## src/rtl/psk_pkg.sv

```systemverilog
// ---------------------------------------------------------------------------
// psk_pkg
// Constants shared by the PSK transmit-side bit flattener and the receive-side
// bits_gather packer, so both ends agree on symbol geometry.
//   QPSK_BITS      : bits per symbol in QPSK mode
//   SYM_W          : width of a symbol word on the byte/frame side
//   BPSK_BIT_SEL   : symbol bit that carries the data bit in BPSK mode
//   SYM_FIFO_DEPTH : entries in the receive symbol FIFO
// ---------------------------------------------------------------------------
package psk_pkg;

  localparam int QPSK_BITS      = 2;
  localparam int SYM_W          = 8;
  localparam int BPSK_BIT_SEL   = 1;
  localparam int SYM_FIFO_DEPTH = 4;

  // Width of a counter that runs 0..n-1. The result is never smaller than
  // one bit, so n == 1 still produces a legal vector.
  function automatic int cnt_width(input int n);
    return (n > 1) ? $clog2(n) : 1;
  endfunction

endpackage

```

## src/rtl/sym_fifo.sv

```systemverilog
// ---------------------------------------------------------------------------
// sym_fifo
// Synchronous FIFO with a registered output word. The head entry is always
// presented on rd_data/rd_vld from a register, so nothing passes
// combinationally from the write side to the read side. A word written into
// an empty FIFO is visible on the following cycle.
// Ports:
//   clk, rst_n  : clock, asynchronous active-low reset
//   wr_en       : push request
//   wr_data     : word to push
//   rd_en       : downstream ready; a pop happens when rd_en & rd_vld
//   rd_data     : head word (0 while empty)
//   rd_vld      : FIFO holds at least one word
//   full        : all entries occupied
// A push while full is ignored unless a pop happens in the same cycle.
// ---------------------------------------------------------------------------
module sym_fifo
  import psk_pkg::*;
#(
  parameter int W     = SYM_W,
  parameter int DEPTH = SYM_FIFO_DEPTH
) (
  input  logic         clk,
  input  logic         rst_n,
  input  logic         wr_en,
  input  logic [W-1:0] wr_data,
  input  logic         rd_en,
  output logic [W-1:0] rd_data,
  output logic         rd_vld,
  output logic         full
);

  localparam int AW = $clog2(DEPTH);

  logic [W-1:0]  mem [DEPTH];
  logic [AW:0]   wr_ptr_reg, wr_ptr_next;
  logic [AW:0]   rd_ptr_reg, rd_ptr_next;
  logic [W-1:0]  rd_data_reg;
  logic          rd_vld_reg;
  logic          empty;
  logic          do_push, do_pop;
  logic [W-1:0]  head_next;

  // Pointers carry one extra MSB: equal pointers mean empty, equal index with
  // differing MSB means full.
  assign empty = (wr_ptr_reg == rd_ptr_reg);
  assign full  = (wr_ptr_reg[AW] != rd_ptr_reg[AW]) &&
                 (wr_ptr_reg[AW-1:0] == rd_ptr_reg[AW-1:0]);

  assign do_pop  = rd_en & ~empty;
  assign do_push = wr_en & (~full | do_pop);

  always_comb begin
    wr_ptr_next = wr_ptr_reg + (AW+1)'(do_push);
    rd_ptr_next = rd_ptr_reg + (AW+1)'(do_pop);
    // The next head is normally read from storage; when it is the very slot
    // being written this cycle the storage still holds stale data, so the
    // incoming word is taken instead.
    if (do_push && (rd_ptr_next[AW-1:0] == wr_ptr_reg[AW-1:0])) begin
      head_next = wr_data;
    end else begin
      head_next = mem[rd_ptr_next[AW-1:0]];
    end
  end

  // Storage carries no reset so it can map onto RAM.
  always_ff @(posedge clk) begin
    if (do_push) begin
      mem[wr_ptr_reg[AW-1:0]] <= wr_data;
    end
  end

  always_ff @(posedge clk or negedge rst_n) begin
    if (!rst_n) begin
      wr_ptr_reg  <= '0;
      rd_ptr_reg  <= '0;
      rd_data_reg <= '0;
      rd_vld_reg  <= 1'b0;
    end else begin
      wr_ptr_reg <= wr_ptr_next;
      rd_ptr_reg <= rd_ptr_next;
      if (wr_ptr_next == rd_ptr_next) begin
        rd_data_reg <= '0;
        rd_vld_reg  <= 1'b0;
      end else begin
        rd_data_reg <= head_next;
        rd_vld_reg  <= 1'b1;
      end
    end
  end

  assign rd_data = rd_data_reg;
  assign rd_vld  = rd_vld_reg;

endmodule

```

## src/rtl/bits_gather.sv

```systemverilog
// ---------------------------------------------------------------------------
// bits_gather
// Receive-side serial-to-symbol packer. Demodulated bits arrive one per valid
// cycle and are packed LSB-first into N-bit symbols (QPSK), or emitted one
// bit per symbol at bit BYPASS_SELECTION (BPSK, bypass high). Finished
// symbols are queued in sym_fifo and handed downstream with ready/valid.
// Ports:
//   clk, rst_n : clock, asynchronous active-low reset
//   bypass     : BPSK mode, sampled with I_vld
//   I, I_vld   : serial bit and its qualifier
//   I_sof      : start of frame; the qualified bit is bit 0 of a new symbol
//   O, O_vld   : assembled symbol (upper M-N bits zero) and valid
//   O_rdy      : downstream ready
//   drop       : one-cycle pulse, a partial symbol was discarded
//   overflow   : one-cycle pulse, a finished symbol was lost to a full FIFO
// ---------------------------------------------------------------------------
module bits_gather
  import psk_pkg::*;
#(
  parameter int N                = QPSK_BITS,
  parameter int M                = SYM_W,
  parameter int BYPASS_SELECTION = BPSK_BIT_SEL,
  parameter int FIFO_DEPTH       = SYM_FIFO_DEPTH
) (
  input  logic         clk,
  input  logic         rst_n,
  input  logic         bypass,
  input  logic         I,
  input  logic         I_vld,
  input  logic         I_sof,
  output logic [M-1:0] O,
  output logic         O_vld,
  input  logic         O_rdy,
  output logic         drop,
  output logic         overflow
);

  localparam int CNT_WIDTH = cnt_width(N);
  localparam logic [CNT_WIDTH-1:0] LAST = CNT_WIDTH'(N-1);

  logic [CNT_WIDTH-1:0] cnt_reg, cnt_next;
  logic [N-1:0]         acc_reg, acc_next;
  logic                 drop_reg, drop_next;
  logic                 overflow_reg, overflow_next;
  logic                 push;
  logic [M-1:0]         push_data;
  logic [CNT_WIDTH-1:0] idx;
  logic [N-1:0]         sym;
  logic                 fifo_full;

  always_comb begin
    cnt_next  = cnt_reg;
    acc_next  = acc_reg;
    drop_next = 1'b0;
    push      = 1'b0;
    push_data = '0;
    idx       = cnt_reg;
    sym       = acc_reg;
    if (I_vld) begin
      if (bypass) begin
        // Switching to BPSK mid-symbol throws the partial symbol away.
        drop_next = (cnt_reg != '0);
        cnt_next  = '0;
        acc_next  = '0;
        push      = 1'b1;
        push_data[BYPASS_SELECTION] = I;
      end else begin
        // SOF mid-symbol realigns: this bit becomes bit 0 of a fresh symbol.
        if (I_sof && (cnt_reg != '0)) begin
          drop_next = 1'b1;
          idx       = '0;
          sym       = '0;
        end
        sym[idx] = I;
        if (idx == LAST) begin
          push             = 1'b1;
          push_data[N-1:0] = sym;
          cnt_next         = '0;
          acc_next         = '0;
        end else begin
          acc_next = sym;
          cnt_next = idx + CNT_WIDTH'(1);
        end
      end
    end
  end

  // A pop in the same cycle frees a slot, so only push-while-full-without-pop
  // loses the symbol.
  assign overflow_next = push & fifo_full & ~(O_vld & O_rdy);

  always_ff @(posedge clk or negedge rst_n) begin
    if (!rst_n) begin
      cnt_reg      <= '0;
      acc_reg      <= '0;
      drop_reg     <= 1'b0;
      overflow_reg <= 1'b0;
    end else begin
      cnt_reg      <= cnt_next;
      acc_reg      <= acc_next;
      drop_reg     <= drop_next;
      overflow_reg <= overflow_next;
    end
  end

  sym_fifo #(
    .W     (M),
    .DEPTH (FIFO_DEPTH)
  ) u_sym_fifo (
    .clk     (clk),
    .rst_n   (rst_n),
    .wr_en   (push),
    .wr_data (push_data),
    .rd_en   (O_rdy),
    .rd_data (O),
    .rd_vld  (O_vld),
    .full    (fifo_full)
  );

  assign drop     = drop_reg;
  assign overflow = overflow_reg;

endmodule
```

## config.mk

```make
export PLATFORM = asap7
export DESIGN_NAME = bits_gather
export DESIGN_NICKNAME = d
export VERILOG_FILES = /design/src/rtl/psk_pkg.sv /design/src/rtl/sym_fifo.sv /design/src/rtl/bits_gather.sv
export SDC_FILE = /design/constraint.sdc
export NUM_CORES = 1
export LEC_CHECK = 0
export BUFFER_PORTS_ARGS = -buffer_cell BUFx2_ASAP7_75t_R
export CAP_MARGIN = 20
export CORE_MARGIN = 0.75
export CORE_UTILIZATION = 30
export CORNER = TC
export CTS_CLUSTER_SIZE = 20
export DETAILED_ROUTE_END_ITERATION = 6
export GPL_ROUTABILITY_DRIVEN = 0
export PLACE_DENSITY_LB_ADDON = 0.05
export SKIP_LAST_GASP = 1
export SYNTH_ARGS = -nofsm -noshare
export SYNTH_HDL_FRONTEND = slang
export SYNTH_SLANG_ARGS = --single-unit
```

## constraint.sdc

```tcl
# times in ps, capacitances in fF
create_clock -name clk -period 940 [get_ports clk]
set_clock_uncertainty 15 [all_clocks]
set_input_delay 188 -clock clk [delete_from_list [all_inputs] [get_ports clk]]
set_output_delay 188 -clock clk [all_outputs]
set_load 1 [all_outputs]
```

## asap7_excerpts/config.mk

```make
# Excerpt of asap7/config.mk
# A value set with ?= is a default, which the design's own settings replace.
export DONT_USE_CELLS          = *x1p*_ASAP7* *xp*_ASAP7*
export DONT_USE_CELLS          += SDF* ICG*
export MIN_ROUTING_LAYER       ?= M2
export MIN_CLK_ROUTING_LAYER   ?= M4
export MAX_ROUTING_LAYER       ?= M7
```

## asap7_excerpts/tech.lef

```lef
# Excerpt of asap7/lef/asap7_tech_1x_201209.lef
LAYER M2
  TYPE ROUTING ;
  DIRECTION HORIZONTAL ;
  WIDTH 0.018 ;
  PITCH 0.045 0.036 ;
END M2
LAYER M3
  TYPE ROUTING ;
  DIRECTION VERTICAL ;
  PITCH 0.036 ;
  WIDTH 0.018 ;
END M3
LAYER M4
  TYPE ROUTING ;
  DIRECTION HORIZONTAL ;
  PITCH 0.048 ;
  WIDTH 0.024 ;
END M4
LAYER M5
  TYPE ROUTING ;
  DIRECTION VERTICAL ;
  PITCH 0.048 ;
  WIDTH 0.024 ;
END M5
LAYER M6
  TYPE ROUTING ;
  DIRECTION HORIZONTAL ;
  PITCH 0.064 ;
  WIDTH 0.032 ;
END M6
LAYER M7
  TYPE ROUTING ;
  DIRECTION VERTICAL ;
  PITCH 0.064 ;
  WIDTH 0.032 ;
  TYPE ROUTING ;
  DIRECTION VERTICAL ;
END M7
# Excerpt of asap7/lef/asap7sc7p5t_28_R_1x_220121a.lef
SITE asap7sc7p5t
  CLASS CORE ;
  SIZE 0.054 BY 0.270 ;
END asap7sc7p5t
```

## asap7_excerpts/setRC.tcl

```tcl
# Excerpt of asap7/setRC.tcl
# Resistance in kohm and capacitance in fF, per um of wire. Final timing uses extracted values instead.
set_layer_rc -layer M2 -resistance 4.62311E-02 -capacitance 1.84542E-01
set_layer_rc -layer M3 -resistance 3.63251E-02 -capacitance 1.53955E-01
set_layer_rc -layer M4 -resistance 2.03083E-02 -capacitance 1.89434E-01
set_layer_rc -layer M5 -resistance 1.93005E-02 -capacitance 1.71593E-01
set_layer_rc -layer M6 -resistance 1.18619E-02 -capacitance 1.76146E-01
set_layer_rc -layer M7 -resistance 1.25311E-02 -capacitance 1.47030E-01
set_wire_rc -signal -resistance 3.23151E-02 -capacitance 1.73323E-01
set_wire_rc -clock -resistance 5.13971E-02 -capacitance 1.44549E-01
```

## asap7_excerpts/cells.lib

```liberty
/* An excerpt, not the whole library; the values are those that the flow read. Cells: for some kinds
   of gate, the type with the most instances after synthesis (run 1). It also covers part of the
   worst setup path after layout (run 1). Delay tables are given for some arcs of that path. Of an
   arc's conditions, only those that set its delay on the path are kept. Units and nominal
   conditions, the same in each file, are given once. Other cells, attributes and tables are
   omitted. */
/* asap7/lib/NLDM/asap7sc7p5t_AO_RVT_TT_nldm_211120.lib.gz */
library (asap7sc7p5t_AO_RVT_TT_nldm_211120) {
  delay_model : table_lookup;
  capacitive_load_unit (1,ff);
  leakage_power_unit : "1pW";
  time_unit : "1ps";
  voltage_unit : "1V";
  nom_temperature : 25;
  nom_voltage : 0.7;
  operating_conditions (PVT_0P7V_25C) {
    process : 1;
    temperature : 25;
    voltage : 0.7;
  }
  lu_table_template (delay_template_7x7_x1) {
    variable_1 : input_net_transition;
    variable_2 : total_output_net_capacitance;
  }
  cell (AO21x1_ASAP7_75t_R) {
    area : 0.08748;
    leakage_power () {
      value : 121.333;
    }
    pin (Y) {
      direction : output;
      function : "(A1 * A2) + (B)";
      max_capacitance : 46.08;
    }
    pin (A1) {
      direction : input;
      capacitance : 0.556025;
      rise_capacitance : 0.556025;
      fall_capacitance : 0.547479;
    }
    pin (A2) {
      direction : input;
      capacitance : 0.57002;
      rise_capacitance : 0.57002;
      fall_capacitance : 0.56961;
    }
    pin (B) {
      direction : input;
      capacitance : 0.570737;
      rise_capacitance : 0.56451;
      fall_capacitance : 0.570737;
    }
  }
  cell (AO31x2_ASAP7_75t_R) {
    area : 0.23328;
    pin (Y) {
      direction : output;
      function : "(A1 * A2 * A3) + (B)";
      max_capacitance : 92.16;
      timing () {
        related_pin : "B";
        timing_sense : positive_unate;
        timing_type : combinational;
        when : "(A1 * A2 * !A3)";
        cell_fall (delay_template_7x7_x1) {
          index_1 ("5, 10, 20, 40, 80, 160, 320");
          index_2 ("1.44, 2.88, 5.76, 11.52, 23.04, 46.08, 92.16");
          values ( \
            "19.6971, 22.7866, 28.0769, 37.7846, 56.6536, 94.1697, 169.031", \
            "21.2355, 24.3222, 29.609, 39.3205, 58.1913, 95.6987, 170.573", \
            "24.5099, 27.5614, 32.8447, 42.5675, 61.4427, 98.947, 173.825", \
            "30.0059, 33.1622, 38.4905, 48.2849, 67.1467, 104.651, 179.539", \
            "37.2534, 40.4915, 45.8532, 55.7515, 74.934, 112.481, 187.332", \
            "46.4913, 49.9737, 55.6013, 65.536, 84.5554, 122.335, 197.378", \
            "56.9417, 60.9477, 67.0097, 77.1048, 95.9955, 133.603, 208.747" \
          );
        }
      }
    }
    pin (A1) {
      direction : input;
      capacitance : 1.10756;
      rise_capacitance : 1.09548;
      fall_capacitance : 1.10756;
    }
    pin (A2) {
      direction : input;
      capacitance : 1.03094;
      rise_capacitance : 1.03094;
      fall_capacitance : 1.02899;
    }
    pin (A3) {
      direction : input;
      capacitance : 1.02065;
      rise_capacitance : 1.02065;
      fall_capacitance : 1.01781;
    }
    pin (B) {
      direction : input;
      capacitance : 0.911775;
      rise_capacitance : 0.911775;
      fall_capacitance : 0.910546;
    }
  }
}
/* asap7/lib/NLDM/asap7sc7p5t_INVBUF_RVT_TT_nldm_220122.lib.gz */
library (asap7sc7p5t_INVBUF_RVT_TT_nldm_211120) {
  cell (INVx1_ASAP7_75t_R) {
    area : 0.04374;
    leakage_power () {
      value : 51.1588;
    }
    pin (Y) {
      direction : output;
      function : "!A";
      max_capacitance : 46.08;
    }
    pin (A) {
      direction : input;
      capacitance : 0.619928;
      rise_capacitance : 0.619928;
      fall_capacitance : 0.619647;
    }
  }
}
/* asap7/lib/NLDM/asap7sc7p5t_OA_RVT_TT_nldm_211120.lib.gz */
library (asap7sc7p5t_OA_RVT_TT_nldm_211120) {
  lu_table_template (delay_template_7x7_x1) {
    variable_1 : input_net_transition;
    variable_2 : total_output_net_capacitance;
  }
  cell (OA211x2_ASAP7_75t_R) {
    area : 0.11664;
    pin (Y) {
      direction : output;
      function : "(A1 * B * C) + (A2 * B * C)";
      max_capacitance : 92.16;
      timing () {
        related_pin : "A1";
        timing_sense : positive_unate;
        timing_type : combinational;
        cell_rise (delay_template_7x7_x1) {
          index_1 ("5, 10, 20, 40, 80, 160, 320");
          index_2 ("1.44, 2.88, 5.76, 11.52, 23.04, 46.08, 92.16");
          values ( \
            "26.0492, 30.1948, 37.1163, 49.3414, 72.4842, 118.121, 209.116", \
            "27.4444, 31.5952, 38.5085, 50.7298, 73.8825, 119.529, 210.524", \
            "30.5091, 34.6449, 41.5378, 53.7815, 76.9395, 122.585, 213.587", \
            "36.2462, 40.3988, 47.3054, 59.5607, 82.7075, 128.369, 219.378", \
            "44.6327, 48.8613, 55.8159, 68.2865, 91.5128, 137.177, 228.186", \
            "55.7245, 60.074, 67.189, 79.3784, 102.921, 148.786, 239.724", \
            "69.3454, 74.2282, 81.7586, 94.1657, 117.352, 162.999, 254.447" \
          );
        }
      }
    }
    pin (A1) {
      direction : input;
      capacitance : 0.488092;
      rise_capacitance : 0.483123;
      fall_capacitance : 0.488092;
    }
    pin (A2) {
      direction : input;
      capacitance : 0.516908;
      rise_capacitance : 0.516651;
      fall_capacitance : 0.516908;
    }
    pin (B) {
      direction : input;
      capacitance : 0.393812;
      rise_capacitance : 0.393812;
      fall_capacitance : 0.387549;
    }
    pin (C) {
      direction : input;
      capacitance : 0.404454;
      rise_capacitance : 0.404454;
      fall_capacitance : 0.395856;
    }
  }
}
/* asap7/lib/NLDM/asap7sc7p5t_SIMPLE_RVT_TT_nldm_211120.lib.gz */
library (asap7sc7p5t_SIMPLE_RVT_TT_nldm_211120) {
  lu_table_template (delay_template_7x7_x1) {
    variable_1 : input_net_transition;
    variable_2 : total_output_net_capacitance;
  }
  cell (OR3x1_ASAP7_75t_R) {
    area : 0.08748;
    leakage_power () {
      value : 98.7865;
    }
    pin (Y) {
      direction : output;
      function : "(A) + (B) + (C)";
      max_capacitance : 46.08;
    }
    pin (A) {
      direction : input;
      capacitance : 0.591509;
      rise_capacitance : 0.591509;
      fall_capacitance : 0.589412;
    }
    pin (B) {
      direction : input;
      capacitance : 0.553062;
      rise_capacitance : 0.541743;
      fall_capacitance : 0.553062;
    }
    pin (C) {
      direction : input;
      capacitance : 0.553348;
      rise_capacitance : 0.540973;
      fall_capacitance : 0.553348;
    }
  }
  cell (XOR2x1_ASAP7_75t_R) {
    area : 0.17496;
    pin (Y) {
      direction : output;
      function : "(A * !B) + (!A * B)";
      max_capacitance : 46.08;
      timing () {
        related_pin : "A";
        timing_sense : positive_unate;
        timing_type : combinational;
        when : "!B";
        cell_rise (delay_template_7x7_x1) {
          index_1 ("5, 10, 20, 40, 80, 160, 320");
          index_2 ("0.72, 1.44, 2.88, 5.76, 11.52, 23.04, 46.08");
          values ( \
            "17.1895, 20.3423, 26.214, 37.6101, 60.0276, 104.582, 193.572", \
            "18.8994, 21.9904, 27.8812, 39.2793, 61.7179, 106.311, 195.277", \
            "22.1141, 25.1742, 31.0449, 42.4606, 64.9343, 109.55, 198.549", \
            "26.7859, 29.843, 35.7041, 47.1209, 69.6035, 114.253, 203.295", \
            "33.1497, 36.1852, 41.969, 53.3434, 75.8382, 120.548, 209.591", \
            "41.6368, 44.7842, 50.5575, 61.7864, 84.2202, 128.886, 218.006", \
            "52.1704, 55.5787, 61.457, 72.5935, 94.7628, 139.391, 228.5" \
          );
        }
      }
    }
    pin (A) {
      direction : input;
      capacitance : 1.519;
      rise_capacitance : 1.519;
      fall_capacitance : 1.50278;
    }
    pin (B) {
      direction : input;
      capacitance : 1.52258;
      rise_capacitance : 1.52258;
      fall_capacitance : 1.4808;
    }
  }
}
```

## After elaboration in Yosys (flattened, before gate mapping)

Memories as Yosys holds them, arrays and structs flattened.
Index checks and enable logic that the tools add are counted.

| word-level totals | value |
|---|---|
| register bits after elaboration | 20 |
| latch bits | 0 |
| memory bits (writable) | 8 |
| bits in read-only memories | 0 |
| input bits | 7 |
| output and inout port bits | 11 |
| memories | 1 |

Memory list:

| name | words | bits a word | read ports | clocked after Yosys merged registers in | write ports | line | RTL |
|---|---|---|---|---|---|---|---|
| u_sym_fifo.mem | 4 | 2 | 1 | 0 | 1 | sym_fifo.sv:35 | `logic [W-1:0] mem [DEPTH];` |

| operators by class | value |
|---|---|
| add/sub/neg operators | 3 |
| multipliers | 0 |
| div/mod/pow operators | 0 |
| $lt $le $gt $ge | 2 |
| eq/ne operators | 5 |
| shift operators | 0 |
| mux-type cells | 28 |
| bitwise logic cells | 9 |
| reductions and logical operators | 4 |

Operators with widths:

| cell | count |
|---|---|
| 2-to-1 mux 1 bit | 17 |
| 2-to-1 mux 8 bit | 2 |
| 2-to-1 mux 2 bit | 7 |
| adder 3 x 1 -> 3 bit | 2 |
| == test 3 bit | 2 |
| AND 1 bit | 5 |
| == test 2 bit | 2 |
| logical AND 1 bit | 4 |
| NOT 1 bit | 3 |
| bitwise mux 2 bit | 1 |
| < comparator 1 x 2 -> 1 bit, second input constant | 1 |
| adder 1 bit, second input constant | 1 |
| demux 1 bit (select 1 bit) | 1 |
| >= comparator 1 bit, second input constant | 1 |
| inequality test 1 bit | 1 |
| OR 1 bit | 1 |

## Longest topological paths before layout

Gate-level depths: netlist (run 1).

| logic depth | value |
|---|---|
| word-level depth | 14 |
| depth in mapped cells | 7 |
| gate-level depth less buffers | 6 |

## Cells and area by module

Synthesis (run 1) repeated with hierarchy kept, for this count alone.

| unflattened totals | value |
|---|---|
| cell total of the unflattened synthesis | 297 |
| area, all modules | 39.351 µm² |

Modules (own cells, without submodules):

| module | times used | cells an instance | area each (µm²) | seq. area each (µm²) |
|---|---|---|---|---|
| sym_fifo | 1 | 274 | 36.231 | 15.017 |
| bits_gather | 1 | 23 | 3.120 | 1.516 |

## Least setup slack after synthesis (run 1)

OpenSTA, ideal clock, no wires.

| path | value |
|---|---|
| kind | input-to-reg |
| start point | input port O_rdy |
| end point | register u_sym_fifo.rd_data_reg[0], in the netlist u_sym_fifo.rd_data[0] |
| data arrival time | 353.5 ps |
| data required time | 905.4 ps |
| slack | 551.9 ps |
| cell stages on the path | 6 |
| buffers on the path | 0 |
| path through | INVx1 AO31x2 OR3x1 XOR2x2 XOR2x1 OA211x2 |

| on the way | value |
|---|---|
| elaborated cells between the ends (all ways) | 11 |
| classes of those cells | 2 x add/sub; 2 x eq/ne; 2 x mux; 3 x bitwise; 1 x reduce/logical; 1 x memory |

RTL lines:

| item | line | RTL |
|---|---|---|
| start, declared | bits_gather.sv:33 | `input logic O_rdy,` |
| AND 1 bit | sym_fifo.sv:50 | `assign do_pop = rd_en & ~empty;` |
| adder 3 x 1 -> 3 bit | sym_fifo.sv:55 | `rd_ptr_next = rd_ptr_reg + (AW+1)'(do_pop);` |
| net u_sym_fifo.rd_ptr_next[2] | sym_fifo.sv:37 | `logic [AW:0] rd_ptr_reg, rd_ptr_next;` |
| == test 3 bit | sym_fifo.sv:82 | `if (wr_ptr_next == rd_ptr_next) begin` |
| 2-to-1 mux 8 bit | sym_fifo.sv:82 |  |
| end signal, assigned | sym_fifo.sv:86 | `rd_data_reg <= head_next;` |
| end, declared | sym_fifo.sv:38 | `logic [W-1:0] rd_data_reg;` |

The timed path passes the listed nets, and every way through them passes these cells.
A chain may end at the register's enable or synchronous reset.

## Worst setup path in the final report (run 1)

Same ends and word-level chain as after synthesis.

## The excerpt's cells in the synthesized netlist (run 1)

Instances and area:

| cell type | count | area (µm²) |
|---|---|---|
| OR3x1 | 19 | 1.662 |
| AO21x1 | 16 | 1.400 |
| INVx1 | 16 | 0.700 |
| OA211x2 | 4 | 0.467 |
| AO31x2 | 1 | 0.233 |
| XOR2x1 | 1 | 0.175 |
| types not in the excerpt (24) | 90 | 14.682 |
| total | 147 | 19.318 |

## Cell delays on the worst setup path of the routed design (run 1)

With extracted wires. A load is pins plus wire; the timer also models wire resistance, so a delay can differ from the table's value at that load.

| launch | value |
|---|---|
| kind | input-to-reg |
| input arrival | 188.0 ps |

Arc by arc:

| cell type | timing arc | edge in and out | wire delay to the input (ps) | input transition (ps) | load capacitance (fF) | cell delay (ps) | arrival at the output (ps) |
|---|---|---|---|---|---|---|---|
| BUFx2 | A->Y | rise->rise | 0.0 | 0.1 | 2.92 | 18.7 | 206.7 |
| INVx1 | A->Y | rise->fall | 0.4 | 17.1 | 3.07 | 17.9 | 225.0 |
| AO31x2 | B->Y | fall->fall | 0.2 | 24.6 | 5.77 | 33.4 | 258.6 |
| OR3x1 | C->Y | fall->fall | 0.8 | 25.3 | 1.69 | 36.7 | 296.2 |
| XOR2x2 | B->Y | fall->rise | 0.1 | 20.5 | 2.39 | 40.3 | 336.6 |
| XOR2x1 | A->Y | rise->rise | 0.3 | 17.2 | 1.74 | 25.5 | 362.3 |
| OA211x2 | A1->Y | rise->rise | 0.1 | 23.5 | 0.69 | 29.3 | 391.8 |

| end of the path | value |
|---|---|
| data arrival time | 391.8 ps |
| data required time | 957.3 ps |
| slack | 565.5 ps |

==> impl_metrics.py, run 1 <==
metrics = {
    "sta": {
        "fin_crit_sh_pct": 39.8,
        "tns_ps": 0,
        "hold_violations": 0,
        "relSlewSlack_pct": 65.1,
        "fmax_ghz": 2.67,
        "finalCriticalPeriod_ps": 375,
        "rsz0062_at_grt": "no",
        "finalSetupViolCount": 0,
        "drv_slew": 0,
        "worst_pin_slew_ps": 112,
    },
    "routing": {
        "routedWlPerCell_um": 1.56,
        "drt_iter0_markers": 30,
        "first_pass_iters": 2,
        "via_per_inst": 5.76,
        "drc": 0,
        "num_vias": 1313,
        "routed_wl_um": 356,
        "antenna_left": 0,
    },
    "yosys": {
        "syn_inst": 147,
        "syn-cell-area_um2": 19.3,
        "synth_seq_cells": 21,
        "ys_types": 30,
        "avgSynthCellArea_um2": 0.131,
        "synth-seq-area-share_pct": 37.6,
        "ys.warnings.count": 1,
    },
    "clocking": {
        "cts_sinks": 21,
        "htreeDepth": 1,
        "clk_pin_slew_ps": 37,
        "post-cts-setup-buffer-count": 0,
        "hold_buffers": 0,
        "cts_buffers": 3,
        "clock_latency_ps": 48,
        "tritoncts": "built",
        "cts_buffer_depth": 2,
        "root_buffer": "BUFx2",
        "cts_resized": 0,
    },
    "global_routing": {
        "grt_pass1_vias": 1233,
        "grt-ovfl-total": 0,
        "grt_pass1_wl_um": 577,
        "grt_max_degree": 15,
        "grt.total_usage_pct": 5.23,
    },
    "floorplan": {
        "die-area_um2": 90.7,
        "coreArea_um2": 62.6,
        "rows": 29,
        "pin_count": 18,
        "die_w_um": 9.52,
        "die_y_um": 9.52,
        "initial_utilization_pct": 30.9,
    },
    "pwr": {
        "peakVddDrop_mv": 1.15,
        "p_per_area_nw_per_um2": 7680,
        "p_leak_nw": 14.6,
        "fin_total_pwr_uw": 170,
    },
    "flow_run": {
        "cap_violations": 0,
    },
    "layout": {
        "design_area_um2": 22.1,
        "nFillCells": 318,
        "mostFrequentLayoutCell": "OR3x1",
        "final_layout_size_suffix_gt1_share_pct": 27.6,
        "antennaDiodeCount": 0,
        "final_nets": 178,
        "final_cell_mix": "19 x OR3x1, 16 x INVx1, 16 x AO21x1",
        "largest_register_ffs": 8,
        "area_delta_synth_final_pct": 14.5,
    },
    "run_status": {
        "status": "finished, final reports clean",
    },
    "worst_setup_path": {
        "critical_path_class": "primary input to flip-flop",
        "cp_max_fo": 7,
        "end_kind": "flip-flop",
        "cp.required_ps": 957,
        "worstPathArrival_ps": 392,
        "critPathLaunchType": "primary input",
    },
    "min_path": {
        "hold_class": "flip-flop to flip-flop",
    },
    "place": {
        "dp_hpwl_um": 291,
        "port_buffers": 11,
        "placed_area_um2": 21.8,
    },
}
-- power breakdown --
group / internal [mW] / switching [mW] / total [mW] / leakage (nW)
Sequential: 0.0431 / 0.0157 / 0.0588 / 4.06
Combinational: 0.0537 / 0.0450 / 0.0987 / 10.2
Clock: 0.00436 / 0.00803 / 0.0124 / 0.273
-- logic make-up (layout without fill, tap and decap cells) --
group                     count (synthesis)  after routing  share of synthesized area, %
AOI/OAI and AO/OA                        34             34                          18.7
other                                     2             19                         0.453
xor gates and xnor gates                 13             13                          10.9
DFF                                      21             21                          37.6
buffers and inverters                    25             31                          7.40
and+or+nand+nor                          52             52                          24.9
-- metrics by stage --
stage	hold slack, ps	util [%]	worst slack (ps)	cells
3_3_place_gp	43.0	34.9	520	224
5_1_grt	43.2	35.3	563	228
3_5_place_dp	42.9	34.9	515	224
6_report	40.0	35.3	565	228
2_1_floorplan	38.7	-	552	164
4_1_cts	40.7	35.3	568	228
-- cell usage after synthesis --
library cell / count / area share (%)
AND3x2: 1 / 0.53
XOR2x1: 1 / 0.91
AO21x1: 16 / 7.2
OR3x1: 19 / 8.6
OR2x2: 1 / 0.45
TIELOx1: 1 / 0.23
NOR2x1: 7 / 3.2
XOR2x2: 4 / 3.3
OAI21x1: 3 / 1.8
OR4x1: 2 / 1.1
DFFHQNx1: 8 / 12
INVx1: 16 / 3.6
AO31x2: 1 / 1.2
NOR3x1: 1 / 0.83
NAND3x1: 1 / 0.83
XNOR2x1: 1 / 0.91
BUFx6f: 1 / 0.75
OA211x2: 4 / 2.4
AND3x1: 4 / 1.8
TIEHIx1: 1 / 0.23
OR5x1: 1 / 0.60
BUFx2: 8 / 3.0
AOI21x1: 2 / 1.2
OA21x2: 7 / 3.7
AND4x1: 3 / 1.6
AND2x2: 6 / 2.7
NAND2x1: 6 / 2.7
OA31x2: 1 / 1.1
XNOR2x2: 7 / 5.8
DFFASRHQNx1: 13 / 26
-- layer usage --
metal  global-route usage [%]  share of wire [%]  wire, µm  vias to the layer above
M4                       1.43                4.8        17                       11
M3                       10.6                 51       180                       45
M5                       1.83                2.5         9                        0
M6                          0                  0         0                        0
M2                       11.5                 42       148                      739
M1                          -                  -         -                      518
M7                          0                  0         0                        -
-- worst paths after layout --
check                                                    from  slack, ps  cells after the start                                  to
hold / removal                         acc_reg[0]$_DFFE_PN0P_         40                      1              acc_reg[0]$_DFFE_PN0P_
hold reg to reg                        acc_reg[0]$_DFFE_PN0P_         40                      1              acc_reg[0]$_DFFE_PN0P_
setup reg to reg           u_sym_fifo.rd_ptr_reg[0]$_DFF_PN0_        575                      6     u_sym_fifo.rd_data[0]$_DFF_PN0_
setup / recovery                                        O_rdy        565                      7     u_sym_fifo.rd_data[0]$_DFF_PN0_
max in group asynchronous                               rst_n        767                      1  u_sym_fifo.rd_ptr_reg[1]$_DFF_PN0_
min in group asynchronous                               rst_n        121                      1              acc_reg[0]$_DFFE_PN0P_
-- worst max-delay path, stage by stage --
cell	delay, ps
BUFx2	19
INVx1	18
AO31x2	33
OR3x1	37
XOR2x2	40
XOR2x1	25
OA211x2	29
-- layout make-up --
type | instances | area, µm² | area share, %
clock buffer | 4 | 0.292 | 1.32
inverter | 16 | 0.700 | 3.16
multi-input combinational | 99 | 10.5 | 47.7
sequential | 21 | 7.26 | 32.8
tap | 58 | 1.69 | 7.65
tie | 19 | 0.831 | 3.76
timing repair buffer | 11 | 0.802 | 3.63
No activity file was read; power rests on OpenSTA's default activity.
==> run 2: changes to the inputs <==
Settings changed: ABC_AREA set to 1.
Clock period 940 ps to 390 ps, I/O delays scaled along.
==> run 2 against run 1 <==
  * Sequential power rose by 96%
  * Cell area is 1.3% higher
  * Register-to-register slack worse by 540 ps
  * Combinational power increased to 2.5 times the previous value
  * Die area down 0.75%
  * Routed wire length shrank 11%
  * Total power rose by 140%
  * Critical path depth is 2 higher
  * Synthesized cell count is 2.0% lower
  * Utilization is 0.69 points higher
  * Critical endpoint is now u_sym_fifo.rd_data[1]$_DFF_PN0_
  * Largest power group unchanged
  * Highest routed layer unchanged
==> impl_metrics.py, run 2 <==
metrics = {
    "sta": {
        "relSlewSlack_pct": 78.9,
        "rsz0062_at_grt": "no",
        "finalSetupViolCount": 0,
        "worst_pin_slew_ps": 67.4,
        "drv_slew": 0,
        "tns_ps": 0,
        "fmax_ghz": 2.83,
        "finalCriticalPeriod_ps": 353,
        "hold_slack_ps": 11.1,
        "hold_violations": 0,
        "fin_crit_sh_pct": 90.5,
    },
    "routing": {
        "wirelength_m2_um": 125,
        "drc": 0,
        "routed_wl_um": 317,
        "drt_iter0_markers": 14,
        "wl_m3_um": 163,
        "via_per_inst": 5.30,
        "wl_m4_um": 18,
        "first_pass_iters": 2,
        "routedWlPerCell_um": 1.38,
        "num_vias": 1213,
        "antenna_left": 0,
    },
    "place": {
        "port_buffers": 11,
        "placed_cells": 225,
        "dp_hpwl_um": 261,
    },
    "yosys": {
        "synth_seq_cells": 21,
        "synth_top_area_share_pct": 25.7,
        "synth-seq-area-share_pct": 37.9,
        "avgSynthCellArea_um2": 0.133,
        "synth_common_cells": "21 x INVx1, 17 x NOR2x1, 14 x NAND2x1",
        "synthMostInstantiatedCell": "INVx1",
        "ys.warnings.count": 1,
        "synth_ff_type": "DFFASRHQNx1",
        "syn-cell-area_um2": 19.1,
        "synth_top_cells_by_area": "DFFASRHQNx1 26%, DFFHQNx1 12%, NOR2x1 7.8%",
        "ys_types": 26,
        "synth_area_leader_cell": "DFFASRHQNx1",
        "async_flop_share_pct": 61.9,
        "syn_inst": 144,
    },
    "layout": {
        "final_layout_size_suffix_gt1_share_pct": 22.8,
        "area_delta_synth_final_pct": 17.0,
        "final_nets": 179,
        "final_cell_mix": "21 x INVx1, 17 x NOR2x1, 14 x NAND2x1, 14 x BUFx2",
        "nFillCells": 320,
        "antennaDiodeCount": 0,
        "mostFrequentLayoutCell": "INVx1",
        "largest_register_ffs": 8,
        "stdcell_count": 229,
    },
    "min_path": {
        "hold_class": "primary input to asynchronous set/reset pin",
    },
    "run_status": {
        "status": "finished, final reports clean",
    },
    "global_routing": {
        "grt_pass1_vias": 1176,
        "grt.m3_usage_pct": 10.3,
        "use_m4_pct": 1.43,
        "grtUsagem2_pct": 10.2,
        "grt-ovfl-total": 0,
        "grt_busiest_layer": "M3",
        "grt.total_usage_pct": 4.83,
        "grt_max_degree": 14,
        "grt_pass1_wl_um": 535,
    },
    "floorplan": {
        "die_w_um": 9.49,
        "pin_count": 18,
        "die_y_um": 9.49,
        "die-area_um2": 90.0,
        "coreArea_um2": 62.2,
        "initial_utilization_pct": 30.8,
        "rows": 29,
    },
    "clocking": {
        "cts_resized": 0,
        "clock_latency_ps": 49,
        "root_buffer": "BUFx2",
        "clk_pin_slew_ps": 37,
        "cts_buffer_depth": 2,
        "post-cts-setup-buffer-count": 0,
        "cts_sinks": 21,
        "cts_buffers": 3,
        "tritoncts": "built",
        "hold_buffers": 0,
        "htreeDepth": 1,
    },
    "worst_setup_path": {
        "critical_path_class": "flip-flop to flip-flop",
        "worstPathArrival_ps": 372,
        "cp.required_ps": 409,
        "end_kind": "flip-flop",
        "cp_max_fo": 7,
        "crit_end": "u_sym_fifo.rd_data[1]$_DFF_PN0_",
        "reg2reg_slack_ps": 37,
        "reg2reg_from": "u_sym_fifo.rd_ptr_reg[1]$_DFF_PN0_",
        "critPathLaunchType": "flip-flop",
        "rr_worst_depth": 9,
        "crit_start": "u_sym_fifo.rd_ptr_reg[1]$_DFF_PN0_",
        "r2r-end": "u_sym_fifo.rd_data[1]$_DFF_PN0_",
    },
    "flow_run": {
        "cap_violations": 0,
    },
    "pwr": {
        "p_leak_nw": 14.4,
        "p_per_area_nw_per_um2": 17900,
        "peakVddDrop_mv": 4.12,
        "fin_total_pwr_uw": 401,
    },
}
## run 2: cell count changes after synthesis, moves of 6 or more
cell | before | now
AO21x1 | 16 | 9
NAND2x1 | 6 | 14
AOI21x1 | 2 | 12
NOR2x1 | 7 | 17
OR3x1 | 19 | 0
OA21x2 | 7 | 1
## run 2: kinds of logic (layout without fill, tap and decap cells)
logic type,Yosys count,after routing,share of synthesized area (%)
other,2,19,0.457
AND/OR/NAND/NOR,45,45,23.0
AO/OA/AOI/OAI,34,34,19.6
XOR/XNOR,13,13,10.9
buffers and inverters,29,39,8.15
flip-flops,21,21,37.9
## run 2: stage by stage
stage	cell area [µm²]	setup WS (ps)	utilization (%)
global route	22.4	18.6	36.0
detailed placement	22.0	24.8	35.4
global placement	22.0	25.3	35.4
floorplan	19.9	52.8	-
finish	22.4	37.0	36.0
CTS	22.4	34.4	36.0
## run 2: layout make-up
type,count,area [µm²],area share [%]
tie,19,0.831,3.71
timing repair buffer,13,0.977,4.36
inverter,22,0.977,4.36
multi-input combinational,92,10.2,45.7
clock buffer,4,0.423,1.89
sequential,21,7.26,32.4
tap,58,1.69,7.55
## run 2: per-layer routing
metal	part of all wire, %	up-vias
M7	0	-
M6	0	0
M5	2.8	0
M4	5.7	10
M3	51	49
M2	39	670
M1	-	484
## run 2: power by group
part	leakage, nW	switching [mW]	internal, mW
logic	9.86	0.139	0.108
registers	4.00	0.0206	0.0945
clock network	0.512	0.0207	0.0187
## run 2: critical path, cell delays in order, from the launching register on
cell and delay [ps]:
DFFASRHQNx1 81, XOR2x2 50, NOR3x1 24, AOI21x1 40, NAND3x1 34, NOR2x1 25
OAI21x1 14, NAND2x1 19, NOR2x2 22, NOR2x2 11
## run 2: how the worst min path moves through the flow
stage | start | endpoint | cells after the start
6_report | rst_n | u_sym_fifo.wr_ptr_reg[1]$_DFF_PN0_ | 1
3_5_place_dp | acc_reg[0]$_DFFE_PN0P_ | acc_reg[0]$_DFFE_PN0P_ | 2
5_1_grt | rst_n | u_sym_fifo.rd_ptr_reg[1]$_DFF_PN0_ | 1
2_1_floorplan | rst_n | acc_reg[0]$_DFFE_PN0P_ | 0
4_1_cts | rst_n | acc_reg[0]$_DFFE_PN0P_ | 1
3_3_place_gp | acc_reg[0]$_DFFE_PN0P_ | acc_reg[0]$_DFFE_PN0P_ | 2
==> run 3: changes to the inputs <==
Settings changed: CORE_UTILIZATION 30 to 47.
==> run 3 against run 2 <==
  * Routed wire length down 2.8%
  * Via count is 0.25% lower
  * Worst hold slack improved by 0.75 ps
  * Critical path type unchanged
  * Critical endpoint unchanged
  * Largest cell class unchanged
==> impl_metrics.py, run 3 (same netlist as run 2, synthesis figures left out) <==
metrics = {
    "sta": {
        "rsz0062_at_grt": "no",
        "finalCriticalPeriod_ps": 351,
        "relSlewSlack_pct": 78.1,
        "fin_crit_sh_pct": 90.1,
        "worst_pin_slew_ps": 70.2,
        "finalSetupViolCount": 0,
        "tns_ps": 0,
        "fmax_ghz": 2.85,
        "hold_violations": 0,
        "drv_slew": 0,
    },
    "global_routing": {
        "grt.total_usage_pct": 7.12,
        "grt-ovfl-total": 0,
        "grt_pass1_wl_um": 532,
        "grt_pass1_vias": 1192,
        "grt_max_degree": 14,
    },
    "floorplan": {
        "die_y_um": 7.88,
        "initial_utilization_pct": 48.4,
        "die-area_um2": 62.1,
        "die_w_um": 7.88,
        "rows": 23,
        "coreArea_um2": 39.6,
        "pin_count": 18,
    },
    "worst_setup_path": {
        "crit_end": "u_sym_fifo.rd_data[1]$_DFF_PN0_",
        "cp.required_ps": 406,
        "end_kind": "flip-flop",
        "critical_path_class": "flip-flop to flip-flop",
        "rr_worst_depth": 9,
        "cp_max_fo": 8,
        "cp_num_cells": 9,
        "worstPathArrival_ps": 367,
        "r2r-end": "u_sym_fifo.rd_data[1]$_DFF_PN0_",
        "crit_start": "u_sym_fifo.rd_ptr_reg[0]$_DFF_PN0_",
        "slowest_stage": "DFFASRHQNx1",
        "critPathBufInv": 0,
        "max_stage_delay_ps": 80,
        "cp_top_family": "XOR/XNOR gates",
        "reg2reg_from": "u_sym_fifo.rd_ptr_reg[0]$_DFF_PN0_",
        "critPathLaunchType": "flip-flop",
        "reg2reg_slack_ps": 39,
        "crit_chain": "XOR2x2 -> NOR2x1 -> AOI21x1 -> NAND2x2 -> XOR2x2 -> AOI21x1 -> OAI21x1 -> NOR2x2 -> NOR2x2",
    },
    "routing": {
        "num_vias": 1210,
        "routed_wl_um": 308,
        "first_pass_iters": 2,
        "drt_iter0_markers": 9,
        "drc": 0,
        "routedWlPerCell_um": 1.42,
        "via_per_inst": 5.58,
        "antenna_left": 0,
    },
    "layout": {
        "final_nets": 179,
        "stdcell_count": 217,
        "nFillCells": 225,
        "final_layout_size_suffix_gt1_share_pct": 22.8,
        "final_cell_mix": "21 x INVx1, 17 x NOR2x1, 15 x BUFx2",
        "multi_input_area_um2": 10.2,
        "mostFrequentLayoutCell": "INVx1",
        "final_core_utilization_pct": 55.4,
        "antennaDiodeCount": 0,
        "ff_latch_area_um2": 7.26,
        "area_delta_synth_final_pct": 14.5,
        "largest_register_ffs": 8,
        "design_area_um2": 21.9,
    },
    "clocking": {
        "cts_buffer_depth": 2,
        "htreeDepth": 1,
        "clk_pin_slew_ps": 36,
        "cts_resized": 0,
        "clock_latency_ps": 47,
        "root_buffer": "BUFx2",
        "hold_buffers": 0,
        "cts_buffers": 3,
        "cts_sinks": 21,
        "post-cts-setup-buffer-count": 0,
        "tritoncts": "built",
    },
    "min_path": {
        "hold_class": "primary input to asynchronous set/reset pin",
    },
    "pwr": {
        "fin_total_pwr_uw": 393,
        "peakVddDrop_mv": 4.45,
        "p_per_area_nw_per_um2": 17900,
        "p_leak_nw": 14.1,
    },
    "run_status": {
        "status": "finished, final reports clean",
    },
    "place": {
        "dp_hpwl_um": 256,
        "placed_area_um2": 21.6,
        "port_buffers": 11,
        "placed_cells": 213,
    },
    "flow_run": {
        "cap_violations": 0,
    },
}
-- run 3: cell type report --
type | count | share of cell area [%]
inverter | 22 | 4.46
sequential | 21 | 33.1
timing repair buffer | 13 | 4.46
tie | 19 | 3.79
tap | 46 | 6.12
clock buffer | 4 | 1.33
multi-input combinational | 92 | 46.7
-- run 3: power breakdown --
part / switching [mW] / internal (mW) / leakage [nW] / total [mW]
Clock: 0.0193 / 0.0105 / 0.273 / 0.0298
Sequential: 0.0209 / 0.0945 / 4.00 / 0.115
Combinational: 0.140 / 0.108 / 9.86 / 0.248
Total: 0.180 / 0.213 / 14.1 / 0.393
-- run 3: layer usage --
layer  vias up  GRT usage (%)  wire length (µm)  part of all wire, %
M5           0           2.66                12                  3.9
M7           -              0                 0                    0
M1         484              -                 -                    -
M2         665           15.4               118                   38
M4          17           1.40                16                  5.2
M3          44           15.2               160                   52
M6           0              0                 0                    0
-- run 3: metrics by stage --
step / setup WS (ps) / hold WS (ps)
global placement: 29.2 / 52.3
global route: 21.9 / 9.73
floorplan: 52.8 / 41.8
detailed placement: 27.4 / 54.1
finish: 38.7 / 11.9
CTS: 37.8 / 12.4
-- run 3: how the worst min path moves through the flow --
stage                                 startpoint                endpoint  slack (ps)  cells past startpoint
after global routing                       rst_n      overflow$_DFF_PN0_          10                      1
after detailed placement  acc_reg[0]$_DFFE_PN0P_  acc_reg[0]$_DFFE_PN0P_          54                      2
after CTS                                  rst_n      overflow$_DFF_PN0_          12                      1
after floorplan                            rst_n  acc_reg[0]$_DFFE_PN0P_          42                      0
final                                      rst_n      overflow$_DFF_PN0_          12                      1
after global placement    acc_reg[0]$_DFFE_PN0P_  acc_reg[0]$_DFFE_PN0P_          52                      2
-- run 3: worst register-to-register path, stage by stage (launching register included) --
cell,delay [ps]
DFFASRHQNx1,80
XOR2x2,47
NOR2x1,14
AOI21x1,28
NAND2x2,30
XOR2x2,51
AOI21x1,15
OAI21x1,21
NOR2x2,23
NOR2x2,12
